### config.mk
export PLATFORM = ihp-sg13g2
export DESIGN_NAME = hovalaag_io
export DESIGN_NICKNAME = d
export VERILOG_FILES = /design/src/rtl/hovalaag_io_pkg.sv /design/src/rtl/hovalaag_fifo.sv /design/src/rtl/hovalaag_io.sv
export SDC_FILE = /design/constraint.sdc
export NUM_CORES = 1
export LEC_CHECK = 0
export BUFFER_PORTS_ARGS = -buffer_cell sg13g2_buf_2
export CAP_MARGIN = 0
export CORE_ASPECT_RATIO = 1.4
export CORE_MARGIN = 30
export CORE_UTILIZATION = 60
export DETAILED_ROUTE_END_ITERATION = 10
export PLACE_DENSITY = 0.81
export REMOVE_ABC_BUFFERS = 1
export SYNTH_ARGS = -nofsm -noshare
export SYNTH_HDL_FRONTEND = slang
export SYNTH_SLANG_ARGS = --single-unit
### constraint.sdc
create_clock -name clk -period 2.2 [get_ports clk]
set_clock_uncertainty 0.1 [all_clocks]
set_input_delay 0.44 -clock clk [delete_from_list [all_inputs] [get_ports clk]]
set_output_delay 0.44 -clock clk [all_outputs]
set_load 0.01 [all_outputs]
### src/rtl/hovalaag_io_pkg.sv
// Shared constants and types for the HOVALAAG host/CPU I/O block.
package hovalaag_io_pkg;
    localparam int DATA_W        = 12;
    localparam int DEPTH_DEFAULT = 16;
    localparam int ERR_W         = 4;
    localparam int ERR_IN_OVF    = 0;
    localparam int ERR_OUT_UDF   = 1;

    typedef logic [DATA_W-1:0] word_t;
endpackage

### src/rtl/hovalaag_fifo.sv
// Show-ahead FIFO: head is valid combinationally whenever the FIFO is non-empty, 0 otherwise.
module hovalaag_fifo
    import hovalaag_io_pkg::*;
#(
    parameter int DEPTH = DEPTH_DEFAULT,
    parameter int LVL_W = 5
) (
    input  logic             clk,
    input  logic             rst_n,
    input  logic             push,
    input  logic             pop,
    input  word_t            wdata,
    output word_t            head,
    output logic             full,
    output logic             empty,
    output logic [LVL_W-1:0] level
);
    localparam int PTR_W = $clog2(DEPTH);

    word_t            mem [DEPTH];
    logic [PTR_W-1:0] rd_ptr;
    logic [PTR_W-1:0] wr_ptr;
    logic             pop_ok;
    logic             push_ok;

    assign empty   = (level == '0);
    assign full    = (level == LVL_W'(DEPTH));
    assign pop_ok  = pop & ~empty;
    // A full FIFO still accepts a push when the same edge frees a slot.
    assign push_ok = push & (~full | pop_ok);
    assign head    = empty ? '0 : mem[rd_ptr];

    always_ff @(posedge clk or negedge rst_n) begin
        if (!rst_n) begin
            rd_ptr <= '0;
            wr_ptr <= '0;
            level  <= '0;
        end else begin
            if (push_ok) wr_ptr <= wr_ptr + PTR_W'(1);
            if (pop_ok)  rd_ptr <= rd_ptr + PTR_W'(1);
            case ({push_ok, pop_ok})
                2'b10:   level <= level + LVL_W'(1);
                2'b01:   level <= level - LVL_W'(1);
                default: level <= level;
            endcase
        end
    end

    always_ff @(posedge clk) begin
        if (push_ok) mem[wr_ptr] <= wdata;
    end
endmodule

### src/rtl/hovalaag_io.sv
// Host/CPU I/O block: two input FIFOs fed by the host, two output FIFOs fed by the CPU, and CPU clock gating.
module hovalaag_io
    import hovalaag_io_pkg::*;
#(
    parameter int DEPTH = DEPTH_DEFAULT,
    parameter int LVL_W = 5
) (
    input  logic             clk,
    input  logic             rst_n,
    input  logic             run,
    input  logic             in1_wr,
    input  logic             in2_wr,
    input  word_t            in_wdata,
    output logic [LVL_W-1:0] in1_level,
    output logic [LVL_W-1:0] in2_level,
    input  logic             out1_rd,
    input  logic             out2_rd,
    output word_t            out1_rdata,
    output word_t            out2_rdata,
    output logic [LVL_W-1:0] out1_level,
    output logic [LVL_W-1:0] out2_level,
    output word_t            IN1,
    output word_t            IN2,
    input  logic             IN1_adv,
    input  logic             IN2_adv,
    input  word_t            OUT,
    input  logic             OUT_valid,
    input  logic             OUT_select,
    output logic             cpu_clk_en,
    output logic             stalled,
    output logic [15:0]      cycles,
    output logic [ERR_W-1:0] err
);
    logic in1_full, in1_empty, in2_full, in2_empty;
    logic out1_full, out1_empty, out2_full, out2_empty;
    logic in1_pop, in2_pop, out1_push, out2_push;
    logic out_blocked;
    logic [ERR_W-1:0] err_set;

    assign out_blocked = OUT_valid & (OUT_select ? out2_full : out1_full);
    assign cpu_clk_en  = rst_n & run
                       & ~(IN1_adv & in1_empty)
                       & ~(IN2_adv & in2_empty)
                       & ~out_blocked;
    assign stalled     = run & ~cpu_clk_en;

    // CPU-side transfers only happen on enabled edges, so a stalled instruction never repeats its side effects.
    assign in1_pop   = IN1_adv & cpu_clk_en;
    assign in2_pop   = IN2_adv & cpu_clk_en;
    assign out1_push = OUT_valid & cpu_clk_en & ~OUT_select;
    assign out2_push = OUT_valid & cpu_clk_en & OUT_select;

    always_comb begin
        err_set = '0;
        err_set[ERR_IN_OVF]  = (in1_wr & in1_full & ~in1_pop) | (in2_wr & in2_full & ~in2_pop);
        err_set[ERR_OUT_UDF] = (out1_rd & out1_empty) | (out2_rd & out2_empty);
    end

    always_ff @(posedge clk or negedge rst_n) begin
        if (!rst_n) begin
            cycles <= '0;
            err    <= '0;
        end else begin
            if (cpu_clk_en) cycles <= cycles + 16'd1;
            err <= err | err_set;
        end
    end

    hovalaag_fifo #(.DEPTH(DEPTH), .LVL_W(LVL_W)) u_in1 (
        .clk(clk), .rst_n(rst_n), .push(in1_wr), .pop(in1_pop), .wdata(in_wdata),
        .head(IN1), .full(in1_full), .empty(in1_empty), .level(in1_level)
    );

    hovalaag_fifo #(.DEPTH(DEPTH), .LVL_W(LVL_W)) u_in2 (
        .clk(clk), .rst_n(rst_n), .push(in2_wr), .pop(in2_pop), .wdata(in_wdata),
        .head(IN2), .full(in2_full), .empty(in2_empty), .level(in2_level)
    );

    hovalaag_fifo #(.DEPTH(DEPTH), .LVL_W(LVL_W)) u_out1 (
        .clk(clk), .rst_n(rst_n), .push(out1_push), .pop(out1_rd), .wdata(OUT),
        .head(out1_rdata), .full(out1_full), .empty(out1_empty), .level(out1_level)
    );

    hovalaag_fifo #(.DEPTH(DEPTH), .LVL_W(LVL_W)) u_out2 (
        .clk(clk), .rst_n(rst_n), .push(out2_push), .pop(out2_rd), .wdata(OUT),
        .head(out2_rdata), .full(out2_full), .empty(out2_empty), .level(out2_level)
    );
endmodule

======== Word-level counts from Yosys, hierarchy flattened ========
Memories as Yosys holds them, arrays and structs flattened.
Index checks and enable logic that the tools add are counted.
cells by class
  $add $sub $neg .......................... 17
  $mul .................................... 0
  div/mod/pow operators ................... 0
  magnitude comparators ................... 0
  equal/unequal tests ..................... 12
  shift operators ......................... 0
  mux-type cells .......................... 17
  bitwise logic cells ..................... 49
  reduce and logical (&&, ||, !) cells .... 8
operator list
  operator                                             count
  2-to-1 mux 12 bit                                    4
  case mux 5 bit (2 select lines)                      4
  adder 4 x 1 -> 4 bit, second input constant          8
  AND 1 bit                                            27
  adder 5 x 1 -> 5 bit, second input constant          4
  equality test 5 bit, second input constant           4
  logical NOT 5 bit                                    4
  subtractor 5 x 1 -> 5 bit, second input constant     4
  adder 16 x 1 -> 16 bit, second input constant        1
  inverter 1 bit                                       15
  2-to-1 mux 1 bit                                     9
  equality test 2 x 1 -> 1 bit, second input constant  4
  equality test 2 bit, second input constant           4
  nonzero test 2 bit                                   4
  OR 1 bit                                             6
  OR 4 x 2 -> 4 bit                                    1
word-level totals
  flip-flop bits (word level) ............. 72
  bits in latches ......................... 0
  memory bits (writable) .................. 768
  memory bits (read-only) ................. 0
  input port bits ......................... 35
  output and inout port bits .............. 90
  logic and storage cells ................. 121
  memories ................................ 4
memory list
  memory      depth  width  read ports  clocked after memory_dff  write ports  RTL line             source
  u_in1.mem   16     12     1           0                         1            hovalaag_fifo.sv:20  word_t mem [DEPTH];
  u_in2.mem   16     12     1           0                         1            hovalaag_fifo.sv:20
  u_out1.mem  16     12     1           0                         1            hovalaag_fifo.sv:20
  u_out2.mem  16     12     1           0                         1            hovalaag_fifo.sv:20

======== Logic depth before layout (Yosys ltp) ========
  depth after elaboration ................. 12
  mapped depth ............................ 12
  depth with buffers taken out ............ 6

======== By module ========
From an unflattened synthesis, not the netlist that was laid out.
unflattened totals
  cell total of the unflattened synthesis .. 2,799
  area total of the unflattened synthesis .. 73,511.9 um^2
modules (own cells, without submodules)
  module         times used  cells an instance  area an instance (um^2)  seq. area each (um^2)
  hovalaag_fifo  4           677                17,946.2                 10,042.7
  hovalaag_io    1           91                 1,727.3                  881.8

======== Worst setup path after synthesis ========
No wires, ideal clock.
  path kind ............................... input -> output
  start point ............................. input port OUT_valid
  end point ............................... output port stalled
  arrival time ............................ 1,326 ps
  required time ........................... 1,660 ps
  setup slack ............................. 334 ps
  stages .................................. 9
  path buffers ............................ 5
  cells stage by stage .................... buf_4 > and3_1 > a22oi_1 > buf_4 > nand4_1 > buf_8 > buf_8 > buf_2 > and2_1
on the way
  longest elaborated chain between the ends .. 5
ends and longest elaborated chain
  what             RTL line           source
  start, declared  hovalaag_io.sv:27  input logic OUT_valid,
  AND 1 bit        hovalaag_io.sv:40  assign out_blocked = OUT_valid & (OUT_select ? out2_full : out1_full);
  inverter 1 bit   hovalaag_io.sv:44  & ~out_blocked;
  AND 1 bit        hovalaag_io.sv:44
  inverter 1 bit   hovalaag_io.sv:45  assign stalled = run & ~cpu_clk_en;
  AND 1 bit        hovalaag_io.sv:45
  end, declared    hovalaag_io.sv:30  output logic stalled,
Every way passes these cells.

======== Final worst setup path ========
  start point ............................. register u_out2.level[2]
  end point ............................... output port cpu_clk_en
on the way
  longest elaborated chain between the ends .. 5
ends and longest elaborated chain
  what                    RTL line             source
  start, declared         hovalaag_fifo.sv:16  output logic [LVL_W-1:0] level
  start signal, assigned  hovalaag_fifo.sv:42  2'b10: level <= level + LVL_W'(1);
  start signal, assigned  hovalaag_fifo.sv:43  2'b01: level <= level - LVL_W'(1);
  start signal, assigned  hovalaag_fifo.sv:44  default: level <= level;
  equality test 5 bit     hovalaag_fifo.sv:27  assign full = (level == LVL_W'(DEPTH));
  2-to-1 mux 1 bit        hovalaag_io.sv:40
  AND 1 bit               hovalaag_io.sv:40
  inverter 1 bit          hovalaag_io.sv:44
  AND 1 bit               hovalaag_io.sv:44
  end, declared           hovalaag_io.sv:29    output logic cpu_clk_en,
Every way passes these cells.

==> results.ini <==
[run_status]
outcome = complete, but fails checks
violations = max-fanout violations

[power_and_ir_drop]
seqPwrFrac = 0.522
swShare = 0.213
switchingPower_mw = 12.7
clockPowerShare = 0.217
powerDensity_mw_per_mm2 = 699
combPwrFrac = 0.261
ir_drop_v = 0.0279
power_mw = 59.6
power_leakage_nw = 2850
p_int_mw = 46.9

[placed_design]
placed_cells = 3585
dpl_worst_slack_ps = -1.10
postPlaceCellArea_sq_mm = 0.0790
gp_congestion = 0.511
portBuffers = 122
dp_hpwl_mm = 103

[floorplanning]
die_w_um = 354
n_tap_cell = 0
num_rows = 108
start_util = 0.606
fp.dieH_um = 472
fp.coreArea_sq_mm = 0.120
pin_count = 125
die-area_sq_mm = 0.167

[global_routing]
grt_pass1_wl_mm = 202
grt_antenna_before_repair = 2
grt_max_degree = 17
overflow = 0
grt_pass1_vias = 25599
gr-usage-all-layers = 0.103

[sta]
setup_viol = 0
maxSlewHeadroom = 0.808
fin_crit_sh = 0.960
hold_viol_final = 0
fmax_mhz = 473
fin_ws_ps = 87.5
maxSlewViolCount = 0
worst_slew_pin_slew_ps = 482
setup_tns_ps = 0
hold-worst-slack_ps = 176
drv_fanout = 1
min_period_ps = 2110
grt_setup_unrepaired = true

[drt]
wl_metal4_mm = 3.51
vias_per_cell = 6.45
first_iter_violations = 1399
wl_metal2_mm = 76.9
via_count = 24002
routed-wl-metal3_mm = 54.9
wl_per_cell_um = 36.4
drc = 0
wl_mm = 135
drtPass1Iterations = 4
antenna_left = 0

[logic_synthesis]
ys.flop_type = dfrbpq_1
ys_warn_count = 1
syn_area_sq_mm = 0.0727
syn_area_per_cell_sq_um = 27.3
synth.distinct_cells = 39
synth-seq-cells = 838
ys_seq_area_frac = 0.565
syn_inst = 2658

[finish]
final_common_cell = dfrbpq_1
layout.cells.non_filler = 3723
finalInstanceArea_sq_mm = 0.0852
final_cell_mix = dfrbpq_1, mux2_1, tiehi
drive_above_1_share = 0.116
fin_nets = 3752
finish.utilization = 0.711
area_growth_pct = 17.2
antenna_cells = 0

[clock_tree]
cts_buffers = 122
htree_num_levels = 4
insertion_delay_ps = 350
clkTransAtPathRegs_ps = 20
cts_tree = built
clockBufferDepth = 3
cts_root_buf = buf_16
cts.sinks = 838

[critical_path]
crit_path_cell_trace = nor4_2, buf_2, a22oi_1, nand4_1, buf_8, inv_4, buf_2, buf_2
start_kind = flop
cp_common_cell = buf_2
required_ps = 1660
slowest_stage = dfrbpq_1
crit_path_end_kind = output pin
worstPathArrival_ps = 1570
path_class = reg2out
path_buf_inv = 5
critical-path-max-stage-delay_ps = 250
path_max_fanout = 8
cp_top_family = buffers and inverters

[worst_hold_path]
hold_path.class = reg2reg

[run]
drv_cap = 0

==> power groups by stage <==
stage	clock [mW]	sequential [mW]	combinational, mW
after floorplan	0	31.4	11.2
after global placement	0	30.9	14.9
after detailed placement	0	31.2	15.2
after CTS	12.9	31.1	15.5
after global routing	13.5	31.5	16.5
final	12.9	31.1	15.6
==> state kept, by name, indices dropped and copies added, names as in the netlist, 5 cells and up <==
name and cells:
u_in2.level 5, u_in1.level 5, u_out1.mem 192, u_in1.mem 192
cycles 16, u_out1.level 5, u_out2.level 5, u_in2.mem 192
u_out2.mem 192
==> cells in the mapped netlist (28+ instances only) <==
cell type  count  area share
dfrbpq_1     838        0.56
mux2_1       775        0.19
mux4_1       240        0.13
buf_1        206       0.021
buf_2         65      0.0081
buf_8         49       0.016
nor2b_1       44      0.0055
xnor2_1       44      0.0088
buf_4         39      0.0078
nand2_1       37      0.0037
o21ai_1       37      0.0046
nor3_1        36      0.0045
nor2_1        32      0.0032
nand3_1       31      0.0039
and2_1        28      0.0035
==> cells by family after synthesis <==
| kind of cell | count (synthesis) | synth area share |
|---|---|---|
| AO/OA/AOI/OAI | 77 | 0.0106 |
| XOR/XNOR | 55 | 0.0110 |
| buffers and inverters | 380 | 0.0546 |
| flip-flops | 838 | 0.565 |
| multiplexers | 1015 | 0.319 |
| other | 2 | 0.000200 |
| AND/OR/NAND/NOR | 291 | 0.0397 |
==> metal layers <==
layer,global-route usage,vias to the layer above,part of all wire
Metal1,-,11970,-
Metal4,0.00359,11,0.026
Metal2,0.271,11529,0.57
Metal3,0.151,492,0.41
Metal5,0,-,0.00020
==> timing repair <==
item | CTS | global route
setup buffers | 5 | 5
endpoints found under the setup margin | 46 | 56
pin swaps | 2 | 2
resized for setup | 40 | 28
hold buffers | 0 | 0
hold endpoints to repair | 0 | 0
==> path summary, 6_finish.rpt <==
kind	start	endpoint	slack, ps	depth (start not counted)
worst max register to register	u_out1.level[0]	u_in1.mem[5][11]	100	8
worst max-delay path	u_out2.level[2]	cpu_clk_en	90	8
worst min-delay path	u_in1.wr_ptr[2]	u_in1.wr_ptr[2]	180	1
worst min register to register	u_in1.wr_ptr[2]	u_in1.wr_ptr[2]	180	1
min in group asynchronous	rst_n	u_in2.level[1]	200	1
max in group asynchronous	rst_n	u_out1.level[4]	920	4
==> cell type report <==
cell class / instances / area [sq um]
clock buffer: 129 / 5850
clock inverter: 1 / 7.26
fill: 4652 / 34700
inverter: 20 / 116
multi-input combinational: 1438 / 27700
sequential: 838 / 41100
tie: 770 / 5590
timing repair buffer: 527 / 4910
(Power assumes the default switching activity.)
